`src/rtl/counter_pkg.sv`:
```
`default_nettype none
// ============================================================================
// Module      : counter_pkg
// Description : Shared types and helpers for the counter library.
// Revision    : 1.0 - initial release
// ============================================================================
package counter_pkg;

    typedef enum logic {
        DIR_DOWN = 1'b0,
        DIR_UP   = 1'b1
    } count_dir_e;

    typedef enum logic {
        MODE_WRAP = 1'b0,
        MODE_SAT  = 1'b1
    } count_mode_e;

    // Wide enough for any WIDTH up to 32 plus a carry bit; callers size-cast the result.
    function automatic logic [32:0] clamp_to_max(input logic [32:0] v, input logic [32:0] max_v);
        return (v > max_v) ? max_v : v;
    endfunction

endpackage
`default_nettype wire

```
`src/rtl/updown_next_calc.sv`:
```
`default_nettype none
// ============================================================================
// Module      : updown_next_calc
// Description : Combinational next-count, terminal-count and ovf/udf events.
// Revision    : 1.0 - initial release
// ============================================================================
module updown_next_calc
    import counter_pkg::*;
#(
    parameter int          WIDTH   = 8,
    parameter logic [31:0] MAX_VAL = 32'((64'd1 << WIDTH) - 64'd1)
) (
    input  logic [WIDTH-1:0] count_i,
    input  count_dir_e       dir_i,
    input  count_mode_e      mode_i,
    input  logic [WIDTH-1:0] step_i,
    output logic [WIDTH-1:0] next_o,
    output logic             tc_o,
    output logic             ovf_evt_o,
    output logic             udf_evt_o
);

    localparam logic [WIDTH:0] c_max  = {1'b0, MAX_VAL[WIDTH-1:0]};
    localparam logic [WIDTH:0] c_one  = {{WIDTH{1'b0}}, 1'b1};
    localparam logic [WIDTH:0] c_mod  = c_max + c_one;
    localparam logic [WIDTH:0] c_zero = '0;

    logic [WIDTH:0] w_cnt;
    logic [WIDTH:0] w_step;
    logic [WIDTH:0] w_sum;
    logic [WIDTH:0] w_diff;
    logic [WIDTH:0] w_res;

    assign w_cnt  = {1'b0, count_i};
    assign w_step = (WIDTH+1)'(clamp_to_max(33'(step_i), 33'(c_max)));
    assign w_sum  = w_cnt + w_step;
    assign w_diff = w_cnt - w_step;

    always_comb begin
        w_res     = w_cnt;
        tc_o      = 1'b0;
        ovf_evt_o = 1'b0;
        udf_evt_o = 1'b0;
        if (dir_i == DIR_UP) begin
            if (w_sum > c_max) begin
                ovf_evt_o = 1'b1;
                tc_o      = 1'b1;
                w_res     = (mode_i == MODE_SAT) ? c_max : (w_sum - c_mod);
            end else begin
                w_res = w_sum;
                tc_o  = (w_sum == c_max) && (w_step != c_zero);
            end
        end else begin
            if (w_step > w_cnt) begin
                udf_evt_o = 1'b1;
                tc_o      = 1'b1;
                // Add the modulus first so the WIDTH+1-bit intermediate never goes negative.
                w_res     = (mode_i == MODE_SAT) ? c_zero : (w_cnt + c_mod - w_step);
            end else begin
                w_res = w_diff;
                tc_o  = (w_diff == c_zero) && (w_step != c_zero);
            end
        end
    end

    assign next_o = WIDTH'(w_res);

endmodule
`default_nettype wire

```
`src/rtl/updown_counter_param.sv`:
```
`default_nettype none
// ============================================================================
// Module      : updown_counter_param
// Description : Parametrised up/down counter with load, wrap/saturate, status.
// Revision    : 1.0 - initial release
// ============================================================================
module updown_counter_param
    import counter_pkg::*;
#(
    parameter int          WIDTH   = 8,
    parameter logic [31:0] MAX_VAL = 32'((64'd1 << WIDTH) - 64'd1),
    parameter logic [31:0] RST_VAL = 32'd0
) (
    input  logic             clk,
    input  logic             rst,
    input  logic             en,
    input  logic             up,
    input  logic [WIDTH-1:0] step,
    input  logic             sat,
    input  logic             load,
    input  logic [WIDTH-1:0] load_val,
    input  logic             clr_flags,
    output logic [WIDTH-1:0] count,
    output logic             at_max,
    output logic             at_min,
    output logic             tc,
    output logic             ovf,
    output logic             udf
);

    if ((WIDTH < 2) || (WIDTH > 32) || (MAX_VAL < 32'd1) ||
        ((WIDTH < 32) && (MAX_VAL >= (32'd1 << WIDTH))) || (RST_VAL > MAX_VAL)) begin : g_bad_params
        $error("updown_counter_param: illegal WIDTH/MAX_VAL/RST_VAL combination");
    end

    localparam logic [WIDTH-1:0] c_max_val = MAX_VAL[WIDTH-1:0];
    localparam logic [WIDTH-1:0] c_rst_val = RST_VAL[WIDTH-1:0];

    logic [WIDTH-1:0] count_q, count_d;
    logic             tc_q, tc_d;
    logic             ovf_q, ovf_d;
    logic             udf_q, udf_d;

    logic [WIDTH-1:0] w_next;
    logic             w_tc;
    logic             w_ovf_evt;
    logic             w_udf_evt;
    logic             w_update;

    updown_next_calc #(
        .WIDTH   (WIDTH),
        .MAX_VAL (MAX_VAL)
    ) u_next_calc (
        .count_i   (count_q),
        .dir_i     (count_dir_e'(up)),
        .mode_i    (count_mode_e'(sat)),
        .step_i    (step),
        .next_o    (w_next),
        .tc_o      (w_tc),
        .ovf_evt_o (w_ovf_evt),
        .udf_evt_o (w_udf_evt)
    );

    // A load suppresses the count update, so it also suppresses its flag events.
    assign w_update = en && !load;

    always_comb begin
        count_d = count_q;
        tc_d    = 1'b0;
        if (load) begin
            count_d = WIDTH'(clamp_to_max(33'(load_val), 33'(MAX_VAL)));
        end else if (en) begin
            count_d = w_next;
            tc_d    = w_tc;
        end
        ovf_d = (w_update && w_ovf_evt) || (ovf_q && !clr_flags);
        udf_d = (w_update && w_udf_evt) || (udf_q && !clr_flags);
    end

    always_ff @(posedge clk) begin
        if (rst) begin
            count_q <= c_rst_val;
            tc_q    <= 1'b0;
            ovf_q   <= 1'b0;
            udf_q   <= 1'b0;
        end else begin
            count_q <= count_d;
            tc_q    <= tc_d;
            ovf_q   <= ovf_d;
            udf_q   <= udf_d;
        end
    end

    assign count  = count_q;
    assign at_max = (count_q == c_max_val);
    assign at_min = (count_q == '0);
    assign tc     = tc_q;
    assign ovf    = ovf_q;
    assign udf    = udf_q;

endmodule
`default_nettype wire

```
`config.mk`:
```
export PLATFORM = ihp-sg13g2
export DESIGN_NAME = updown_counter_param
export DESIGN_NICKNAME = d
export VERILOG_FILES = /design/src/rtl/counter_pkg.sv /design/src/rtl/updown_next_calc.sv /design/src/rtl/updown_counter_param.sv
export SDC_FILE = /design/constraint.sdc
export NUM_CORES = 1
export LEC_CHECK = 0
export BUFFER_PORTS_ARGS = -buffer_cell sg13g2_buf_1
export CAP_MARGIN = 25
export CORE_MARGIN = 22
export CORE_UTILIZATION = 55
export CTS_CLUSTER_DIAMETER = 30
export DETAILED_ROUTE_END_ITERATION = 10
export PLACE_DENSITY = 0.79
export SLEW_MARGIN = 10
export SYNTH_ARGS = -nofsm -noshare
export SYNTH_HDL_FRONTEND = slang
export SYNTH_SLANG_ARGS = --single-unit
```
`constraint.sdc`:
```
create_clock -name clk -period 2.1 [get_ports clk]
set_clock_uncertainty 0.15 [all_clocks]
set_input_delay 0.42 -clock clk [delete_from_list [all_inputs] [get_ports clk]]
set_output_delay 0.42 -clock clk [all_outputs]
set_load 0.02 [all_outputs]
```
==> key figures, run 1 <==
Logic synthesis
  • Mux contribution to synthesized area: less than 1%
  • Cell variety after synth: 30
  • Post-synthesis sequential area ratio: approximately 19%
  • Simple-Gate Fraction of Synth Area: around two fifths
  • Warnings from Yosys: 1
  • Synthesized area: 2780 um2
  • Largest family of logic cells by synthesized area: simple AND/OR/NAND/NOR gates
  • Top cell type's share of synthesized area: between 10% and 20%
  • Cell taking the most area after synthesis: dfrbpq_1
  • Mean post-synth cell area: 11.4 um2
  • Post-Syn Instances: roughly 240
  • Compound-Gate Fraction of Synth Area: 28.4%
  • Ys flop type: dfrbpq_1
  • Synth area leaders: dfrbpq_1 19%, o21ai_1 8.5%, a21oi_1 8.1%, nor2_1 6.8%, a221oi_1 5.7%
  • XOR/XNOR Fraction of Synth Area: under 10%
  • FF+latch count, synth: 11

Floorplanning
  • I/O Pins: 36
  • Initial Utilization: between 50 and 60%
  • Die height: 115 um
  • DIE WIDTH: about 120 um
  • Core Area: 4830 um2
  • Tap cells: 0
  • Die ar.: between 10,000 and 15,000 um2
  • Row count: 18

Global route
  • Total grt overflow: 0
  • Vias in the first global route: between 1.5k and 2k
  • Largest net degree at the start of global routing: 9
  • Global-route wire length before repair: 10.9 mm
  • Initial antenna violation count: 0
  • GRT Total Usage: approximately 7.4%

Setup path
  • CP arrival: 1.80 ns
  • Startpoint types: input pin
  • RR Endpoint: count[6]
  • CP Class: in -> reg
  • R2R Path Start: count[1]
  • Worst Path Max Fanout: 5
  • CP required: ~2.0 ns
  • Reg-to-reg slack, setup: 0.34 ns
  • Reg2Reg Depth: 9
  • Setup crit end kind: flip-flop

Cells and area
  • Most common cell after layout, fill and taps aside: buf_1
  • Commonest non-fill, non-tap cells in the layout: 53 x buf_1, 26 x nor2_1, 26 x o21ai_1
  • Share of cells above drive strength 1: 1.32%
  • Fillers: ~290
  • # diodes: 0
  • Area added between synthesis and finish: 14.4%
  • Final #Nets: about 330

CTS
  • Post-CTS resize count: 0
  • Clk slew on worst S/H paths: roughly 0.040 ns
  • # Post-CTS Setup Buffers: 0
  • CTS Hold Bufs: 0
  • CTS root buffer: buf_4
  • Bufs on Longest Clock Path: 2
  • # clock sinks: 11
  • TritonCTS Buffers: 3
  • Worst-skew pair later-pin latency: about 0.17 ns
  • CTS H-tree lvls: 1
  • CTS tree: done

Timing
  • Setup violators final: 0
  • Worst hold slack: around 0.19 ns
  • Slew Limit Fails: 0
  • Max-fanout violation count: 0
  • Fin crit share: between 90% and 100%
  • Post-layout min period: 1.90 ns
  • Max-slew headroom: about nine tenths
  • Final worst slack: just over 0.2 ns
  • RSZ-0062 raised after global routing: no
  • Final hold vios: 0
  • Setup TNS: 0 ns
  • Worst-Margin Slew: 0.281 ns
  • Maximum clock rate: approximately 530 MHz

Detailed routing
  • Post-route ant nets: 0
  • DR vias: between 1.5k and 2k
  • Metal3 wire length: roughly 3 mm
  • Vias/cell: between 6 and 7
  • Post-Route WL: between 6 and 7 mm
  • Pre-antenna DRT Iters: 4
  • DR WL/cell: roughly 22 um
  • DRC viols: 0
  • 1st-iter DRT viols: about 110
  • Metal4 routed WL: approximately 400 um
  • DRT Metal2 WL: approximately 3.3 mm

Power and ir drop
  • Clock network power share: around 15%
  • Comb power frac: ~40%
  • P_int: between 0.4 and 0.5 mW
  • P_sw: roughly 0.23 mW
  • Peak supply drop: 2.18 mV
  • Part of the power in registers: a little under half
  • Pleak: around 110 nW
  • Sw frac: approximately 33%
  • PwrDens: between 200 and 250 nW/um2

Placed design
  • Pre-CTS WS: 0.0643 ns
  • IO Port Bufs: 35
  • GPL Wtd Cong: 0.504
  • Hpwl dp: about 5.8 mm

Min path
  • Worst Hold Depth: 2
  • Hold WC Path Type: reg -> reg
  • End of the worst hold path: udf
  • Hold path start: udf

Outcome
  • Status: finished, final reports clean

Job
  • Max-cap viol count: 0
synth_stat cells (all sizes together), types with 3 or more instances:
| cell | number |
|---|---|
| o21ai | 26 |
| a21o | 9 |
| nor3 | 4 |
| a22oi | 5 |
| and2 | 7 |
| xnor2 | 11 |
| a221oi | 11 |
| inv | 11 |
| nand3 | 16 |
| nor4 | 5 |
| or2 | 5 |
| a21oi | 25 |
| nor2b | 16 |
| dfrbpq | 11 |
| buf | 9 |
| nand2b | 8 |
| nand2 | 22 |
| xor2 | 3 |
| and3 | 3 |
| nand4 | 5 |
| nor2 | 26 |
per-stage QoR:
step	instance area [um2]	cells	util, %	power, mW
2_1_floorplan	2860	254	-	0.510
3_3_place_gp	3140	298	64.9	0.580
3_5_place_dp	3140	298	64.9	0.583
4_1_cts	3180	302	65.9	0.686
5_1_grt	3180	302	65.9	0.731
6_report	3180	302	65.9	0.687
worst max-delay path: stages:
cell and delay, ns:
buf_1 0.07, buf_1 0.12, nor2b_1 0.14, a221oi_1 0.09, nand2b_1 0.19, and3_1 0.13
o21ai_1 0.10, nand3_1 0.20, a221oi_1 0.24, o21ai_1 0.10
power groups by stage:
| stage | registers (mW) | logic [mW] | clock network, mW |
|---|---|---|---|
| 2_1_floorplan | 0.321 | 0.189 | 0 |
| 3_3_place_gp | 0.320 | 0.260 | 0 |
| 3_5_place_dp | 0.320 | 0.263 | 0 |
| 4_1_cts | 0.317 | 0.264 | 0.105 |
| 5_1_grt | 0.319 | 0.297 | 0.116 |
| 6_report | 0.317 | 0.268 | 0.103 |
per-layer routing:
metal / part of all wire, % / up-vias / track usage [%]
Metal1: - / 983 / -
Metal2: 49 / 846 / 19.0
Metal3: 45 / 65 / 11.5
Metal4: 5.9 / 0 / 0
Metal5: 0 / - / 0
worst max path at each step:
stage                     endpoint  slack, ns  cells past startpoint    start
after floorplan           count[1]       0.36                      8  step[1]
after global placement    count[3]       0.07                     10  step[1]
after detailed placement  count[3]       0.06                     10  step[1]
after CTS                 count[3]       0.25                     10  step[1]
after global routing      count[3]       0.10                     10  step[1]
final                     count[3]       0.20                     10  step[1]
kinds of logic after synthesis:
| logic type | Yosys count |
|---|---|
| buffers and inverters | 20 |
| DFF | 11 |
| other | 1 |
| AOI/OAI and AO/OA | 76 |
| and+or+nand+nor | 121 |
| xor gates and xnor gates | 14 |
| muxes | 1 |
registers in the layout (all words and copies together), names as in the netlist:
signal and cells:
count 8, udf 1, tc 1, ovf 1
layout make-up:
type	count	area (um2)	area share, %
Clock buffer	3	43.5	1.37
Sequential cell	11	539	16.9
Tie cell	11	79.8	2.51
Clock inverter	1	5.44	0.171
Timing Repair Buffer	53	385	12.1
Inverter	11	59.9	1.88
Multi-Input combinational cell	212	2070	65.1
(Power assumes the default switching activity.)
==> run 2: changes to the inputs <==
- ABC_CLOCK_PERIOD_IN_PS: unset -> 2100
- SYNTH_HIERARCHICAL: unset -> 1
==> run 2 against run 1 <==
  * Critical path type unchanged
  * Largest cell class unchanged
  * Combinational power grew 19%
  * Die area up 1.6%
  * Wire length is 2.1% lower
  * Sequential power is essentially flat
  * Cell area rose by 8.5%
  * First-iteration DRC count is 4.6% lower
  * Largest power group is now combinational logic
  * Utilization increased by 5.2 points
==> key figures, run 2 <==
Outcome
  • Status: finished, final reports clean (unchanged)

Detailed routing
  • Pre-antenna DRT Iters: 4 (unchanged)
  • Post-route ant nets: 0 (unchanged)
  • 1st-iter DRT viols: 103 (was 108)
  • DR vias: 1,819 (was 1,894)
  • Vias/cell: 5.81 (was 6.27)
  • DRC viols: 0 (unchanged)
  • Metal4 routed WL: 206 um (was 401 um)
  • DR WL/cell: 21.1 um (was 22.4 um)
  • DRT Metal2 WL: 3.78 mm (was 3.30 mm)
  • Metal3 wire length: 2.62 mm (was 3.06 mm)
  • Post-Route WL: 6.61 mm (was 6.76 mm)

Logic synthesis
  • Post-Syn Instances: 235 (was 244)
  • Most common cell in the synthesized netlist: nor2_1
  • Cell taking the most area after synthesis: dfrbpq_1 (unchanged)
  • Compound-Gate Fraction of Synth Area: 15.2% (was 28.4%)
  • Synth area leaders: dfrbpq_1 19%, mux2_1 9.5%, nor2_1 7.4%, o21ai_1 7.3%, nand2b_1 5.4% (was dfrbpq_1 19%, o21ai_1 8.5%, a21oi_1 8.1%, nor2_1 6.8%, a221oi_1 5.7%)
  • Simple-Gate Fraction of Synth Area: 39.2% (was 38.1%)
  • Post-synthesis sequential area ratio: 18.9% (was 19.4%)
  • Mean post-synth cell area: 12.1 um2 (was 11.4 um2)
  • Warnings from Yosys: 4 (was 1)
  • Top cells by count, synth: 29 x nor2_1, 23 x o21ai_1, 18 x nand2_1 (was 26 x nor2_1, 26 x o21ai_1, 25 x a21oi_1)
  • Largest family of logic cells by synthesized area: simple AND/OR/NAND/NOR gates (unchanged)
  • XOR/XNOR Fraction of Synth Area: 8.65% (was 7.30%)
  • Ys flop type: dfrbpq_1 (unchanged)
  • Top cell type's share of synthesized area: 18.9% (was 19.4%)
  • Synthesized area: 2850 um2 (was 2780 um2)
  • Mux contribution to synthesized area: 10.2% (was 0.652%)
  • FF+latch count, synth: 11 (unchanged)
  • Cell variety after synth: 35 (was 30)

Min path
  • Worst Hold Depth: 2 (unchanged)
  • Hold WC Path Type: reg -> reg (unchanged)

Cells and area
  • Util after Layout: 71.0% (was 65.9%)
  • Commonest non-fill, non-tap cells in the layout: 71 x buf_1, 29 x nor2_1, 23 x o21ai_1 (was 53 x buf_1, 26 x nor2_1, 26 x o21ai_1)
  • Fillers: 279 (was 286)
  • Area of the multi-input gates: 2140 um2 (was 2070 um2)
  • Area added between synthesis and finish: 21.1% (was 14.4%)
  • Final #Nets: 337 (was 326)
  • Max reg flops: 8 (unchanged)
  • Register area: 539 um2 (unchanged)
  • Share of cells above drive strength 1: 6.39% (was 1.32%)
  • # diodes: 0 (unchanged)
  • Most common cell after layout, fill and taps aside: buf_1 (unchanged)

Setup path
  • Setup crit end kind: flip-flop (unchanged)
  • Reg2Reg Depth: 12 (was 9)
  • CP arrival: 1.93 ns (was 1.80 ns)
  • Worst Path Max Fanout: 5 (unchanged)
  • CP required: 2.00 ns (about the same)
  • Startpoint types: input pin (unchanged)
  • CP Class: in -> reg (unchanged)

Floorplanning
  • Tap cells: 0 (unchanged)
  • DIE WIDTH: 116 um (was 115 um)
  • Die ar.: 13,500 um2 (was 13,300 um2)
  • Die height: 116 um (was 115 um)
  • Core Area: 4870 um2 (was 4830 um2)
  • Initial Utilization: 58.7% (was 57.6%)
  • I/O Pins: 36 (unchanged)
  • Row count: 18 (unchanged)

CTS
  • Clk slew on worst S/H paths: 0.04 ns (about the same)
  • CTS root buffer: buf_4 (unchanged)
  • CTS H-tree lvls: 1 (unchanged)
  • # clock sinks: 11 (unchanged)
  • CTS tree: done (unchanged)
  • Worst-skew pair later-pin latency: 0.17 ns (about the same)
  • CTS Hold Bufs: 0 (unchanged)
  • Bufs on Longest Clock Path: 2 (unchanged)
  • TritonCTS Buffers: 3 (unchanged)

Global route
  • Initial antenna violation count: 0 (unchanged)
  • Global-route wire length before repair: 10.5 mm (was 10.9 mm)
  • GRT Total Usage: 6.71% (was 7.37%)
  • Largest net degree at the start of global routing: 9 (unchanged)
  • Total grt overflow: 0 (unchanged)
  • Vias in the first global route: 1,727 (was 1,881)

Placed design
  • IO Port Bufs: 35 (unchanged)
  • GPL Wtd Cong: 0.491 (was 0.504)
  • Hpwl dp: 5.54 mm (was 5.78 mm)

Timing
  • Max-slew headroom: 90.5% (was 88.8%)
  • Fin crit share: 96.4% (was 90.4%)
  • Worst hold slack: 0.185 ns (was 0.192 ns)
  • Slew Limit Fails: 0 (unchanged)
  • Setup violators final: 0 (unchanged)
  • Setup TNS: 0 ns (unchanged)
  • Max-fanout violation count: 0 (unchanged)
  • Final hold vios: 0 (unchanged)
  • Maximum clock rate: 494 MHz (was 527 MHz)
  • Post-layout min period: 2.02 ns (was 1.90 ns)
  • Worst-Margin Slew: 0.237 ns (was 0.281 ns)

Power and ir drop
  • Final total power: 0.740 mW (was 0.687 mW)
  • PwrDens: 214 nW/um2 (was 216 nW/um2)
  • Pleak: 98.3 nW (was 113 nW)
  • Peak supply drop: 3.13 mV (was 2.18 mV)

Job
  • Max-cap viol count: 0 (unchanged)
==> run 2: worst paths after layout <==
path | start | to | slack (ns)
hold / removal | ovf | ovf | 0.19
hold reg to reg | ovf | ovf | 0.19
setup / recovery | step[2] | count[7] | 0.08
setup reg to reg | count[2] | count[7] | 0.08
==> run 2: layout make-up <==
class                   count  share of cell area (%)
tie cells                  11                    2.31
repair buffers             76                    17.1
clock inverters             1                   0.157
multi-input cells         200                    61.9
inverters                  11                    1.73
flip-flops and latches     11                    15.6
clock buffers               3                    1.26
==> run 2: worst max-delay path, cell delays in order <==
cell,delay [ns]
buf_1,0.09
nor2b_1,0.12
nor3_2,0.09
nor4_2,0.20
nor4_1,0.11
nor3_2,0.12
buf_1,0.14
mux2_1,0.18
nor3_1,0.13
nor2b_2,0.06
mux2_1,0.12
o21ai_1,0.11
nor2_1,0.05
==> run 2: metal layers <==
layer | vias up | track usage (%) | part of all wire (%)
Metal1 | 970 | - | -
Metal2 | 792 | 18.5 | 57
Metal3 | 57 | 9.52 | 40
Metal4 | 0 | 0 | 3.1
Metal5 | - | 0 | 0
==> run 2: logic make-up after synthesis <==
kind of cell | after synthesis
flops | 11
other cells | 1
simple gates | 123
compound gates | 44
mux | 16
xor+xnor | 17
buf+inv | 23
==> run 2: repair_timing <==
action,4_1_cts,5_1_grt
setup buffers,0,3
endpoints found under the hold margin,0,0
endpoints found under the setup margin,1,9
resized for setup,0,10
pin swaps,1,7
==> run 2: per-stage QoR <==
| stage | std cells | cell area, um2 | worst slack [ns] |
|---|---|---|---|
| after floorplan | 245 | 2930 | 0.0850 |
| after global placement | 306 | 3300 | -0.135 |
| after detailed placement | 306 | 3300 | -0.175 |
| after CTS | 310 | 3350 | 0.0130 |
| after global routing | 313 | 3460 | -0.0308 |
| final | 313 | 3460 | 0.0756 |
==> run 2: where the power goes <==
part / internal, mW / switching [mW] / total, mW
Clock: 0.0540 / 0.0488 / 0.103
Sequential: 0.301 / 0.0169 / 0.317
Combinational: 0.150 / 0.170 / 0.320
==> run 3: changes to the inputs <==
- CELL_PAD_IN_SITES_DETAIL_PLACEMENT: unset -> 1
- CELL_PAD_IN_SITES_GLOBAL_PLACEMENT: unset -> 2
- CORE_UTILIZATION: 55 -> 34
- PLACE_DENSITY: 0.79 -> unset
- PLACE_DENSITY_LB_ADDON: unset -> 0.2
==> run 3 against run 2 <==
  * Setup slack worse by 0.063 ns
  * Clock power hardly changed
  * Global-route usage fell by 0.90 points
  * Die area grew 37%
  * Via count is 4.6% higher
  * Utilization is 27 points lower
  * Cell area rose by 4.7%
  * Fmax down 3.0%
  * Critical path type unchanged
  * Wire length increased by 21%
  * Sequential cell count did not move
==> key figures, run 3 (same netlist as run 2, synthesis figures left out) <==
Placed design
  • Dpl cells: 314 (was 306)
  • IO Port Bufs: 35 (unchanged)
  • Hpwl dp: 6.52 mm (was 5.54 mm)
  • GPL Wtd Cong: 0.525 (was 0.491)

Detailed routing
  • Post-Route WL: 7.97 mm (was 6.61 mm)
  • Post-route ant nets: 0 (unchanged)
  • Vias/cell: 5.82 (was 5.81)
  • DRC viols: 0 (unchanged)
  • DR vias: 1,902 (was 1,819)
  • DR WL/cell: 24.4 um (was 21.1 um)
  • Pre-antenna DRT Iters: 4 (unchanged)
  • 1st-iter DRT viols: 104 (was 103)

Setup path
  • CP required: 2.00 ns (about the same)
  • Worst Path Max Fanout: 4 (was 5)
  • CP Class: in -> reg (unchanged)
  • Startpoint types: input pin (unchanged)
  • Setup crit end kind: flip-flop (unchanged)
  • CP arrival: 1.99 ns (was 1.93 ns)

CTS
  • CTS H-tree lvls: 1 (unchanged)
  • Worst-skew pair later-pin latency: 0.17 ns (about the same)
  • CTS tree: done (unchanged)
  • Clk slew on worst S/H paths: 0.04 ns (about the same)
  • CTS root buffer: buf_4 (unchanged)
  • CTS Hold Bufs: 0 (unchanged)
  • # clock sinks: 11 (unchanged)
  • TritonCTS Buffers: 3 (unchanged)
  • Bufs on Longest Clock Path: 2 (unchanged)

Timing
  • Max-fanout violation count: 0 (unchanged)
  • Slew Limit Fails: 0 (unchanged)
  • Post-layout min period: 2.09 ns (was 2.02 ns)
  • Setup TNS: 0 ns (unchanged)
  • Maximum clock rate: 479 MHz (was 494 MHz)
  • Setup violators final: 0 (unchanged)
  • Final hold vios: 0 (unchanged)
  • Worst-Margin Slew: 0.233 ns (was 0.237 ns)
  • Max-slew headroom: 90.7% (was 90.5%)
  • Fin crit share: 99.4% (was 96.4%)
  • RSZ-0062 raised after global routing: yes

Cells and area
  • Commonest non-fill, non-tap cells in the layout: 79 x buf_1, 29 x nor2_1, 23 x o21ai_1 (was 71 x buf_1, 29 x nor2_1, 23 x o21ai_1)
  • Final #Nets: 351 (was 337)
  • Layout Cells excl Fill: 327 (was 313)
  • # diodes: 0 (unchanged)
  • Max reg flops: 8 (unchanged)
  • Util after Layout: 43.8% (was 71.0%)
  • Share of cells above drive strength 1: 7.65% (was 6.39%)
  • Area added between synthesis and finish: 26.8% (was 21.1%)
  • Most common cell after layout, fill and taps aside: buf_1 (unchanged)

Global route
  • Vias in the first global route: 1,956 (was 1,727)
  • Total grt overflow: 0 (unchanged)
  • Initial antenna violation count: 0 (unchanged)
  • Global-route wire length before repair: 12.1 mm (was 10.5 mm)
  • Largest net degree at the start of global routing: 9 (unchanged)
  • GRT Total Usage: 5.81% (was 6.71%)

Outcome
  • Status: finished, final reports clean (unchanged)

Floorplanning
  • Tap cells: 0 (unchanged)
  • Initial Utilization: 34.5% (was 58.7%)
  • Die height: 136 um (was 116 um)
  • Row count: 24 (was 18)
  • Core Area: 8270 um2 (was 4870 um2)
  • Die ar.: 18,400 um2 (was 13,500 um2)
  • I/O Pins: 36 (unchanged)
  • DIE WIDTH: 136 um (was 116 um)

Min path
  • Hold WC Path Type: reg -> reg (unchanged)

Power and ir drop
  • Pleak: 271 nW (was 98.3 nW)
  • Peak supply drop: 2.36 mV (was 3.13 mV)
  • PwrDens: 212 nW/um2 (was 214 nW/um2)

Job
  • Max-cap viol count: 0 (unchanged)
run 3: area by class of cell:
class | instances | area [um2]
tie | 11 | 79.8
sequential | 11 | 539
clock buffer | 3 | 43.5
timing repair buffer | 90 | 764
fill | 664 | 4650
inverter | 11 | 59.9
clock inverter | 1 | 5.44
multi-input combinational | 200 | 2130
run 3: worst paths after layout:
kind | cells after the start | to | from | slack (ns)
setup reg to reg | 12 | count[7] | count[2] | 0.04
hold reg to reg | 2 | udf | udf | 0.18
hold / removal | 2 | udf | udf | 0.18
setup / recovery | 13 | count[7] | step[2] | 0.01
run 3: repair_timing:
item                       CTS  global route
setup endpoints to repair    8            10
pin swaps                    3            18
resized for setup            1            19
setup buffers                0            10
run 3: report_power, final:
group | internal [mW] | switching [mW] | total [mW]
sequential | 0.300 | 0.0118 | 0.312
clock | 0.0540 | 0.0490 | 0.103
combinational | 0.165 | 0.188 | 0.353
total | 0.520 | 0.249 | 0.769
run 3: per-stage QoR:
step / area [um2] / total power, mW / setup WS (ns) / hold slack [ns]
global placement: 3360 / 0.640 / -0.207 / 0.171
floorplan: 2930 / 0.547 / 0.0850 / 0.215
finish: 3620 / 0.769 / 0.0130 / 0.180
detailed placement: 3360 / 0.644 / -0.241 / 0.170
global route: 3620 / 0.819 / -0.122 / 0.201
CTS: 3410 / 0.748 / -0.0246 / 0.183
run 3: critical path, stage by stage:
cell      delay, ns
buf_16         0.06
buf_8          0.07
or2_1          0.13
nand3b_1       0.07
nand4_1        0.17
a221oi_1       0.26
nand3b_1       0.16
mux2_1         0.18
o21ai_1        0.10
nor2b_2        0.13
mux2_1         0.10
o21ai_1        0.06
nor2_1         0.06
run 3: metal layers:
layer,global-route usage [%],vias up,wire (um)
Metal5,0,-,7
Metal4,0,4,105
Metal3,9.71,19,3580
Metal2,14.1,881,4280
Metal1,-,998,-
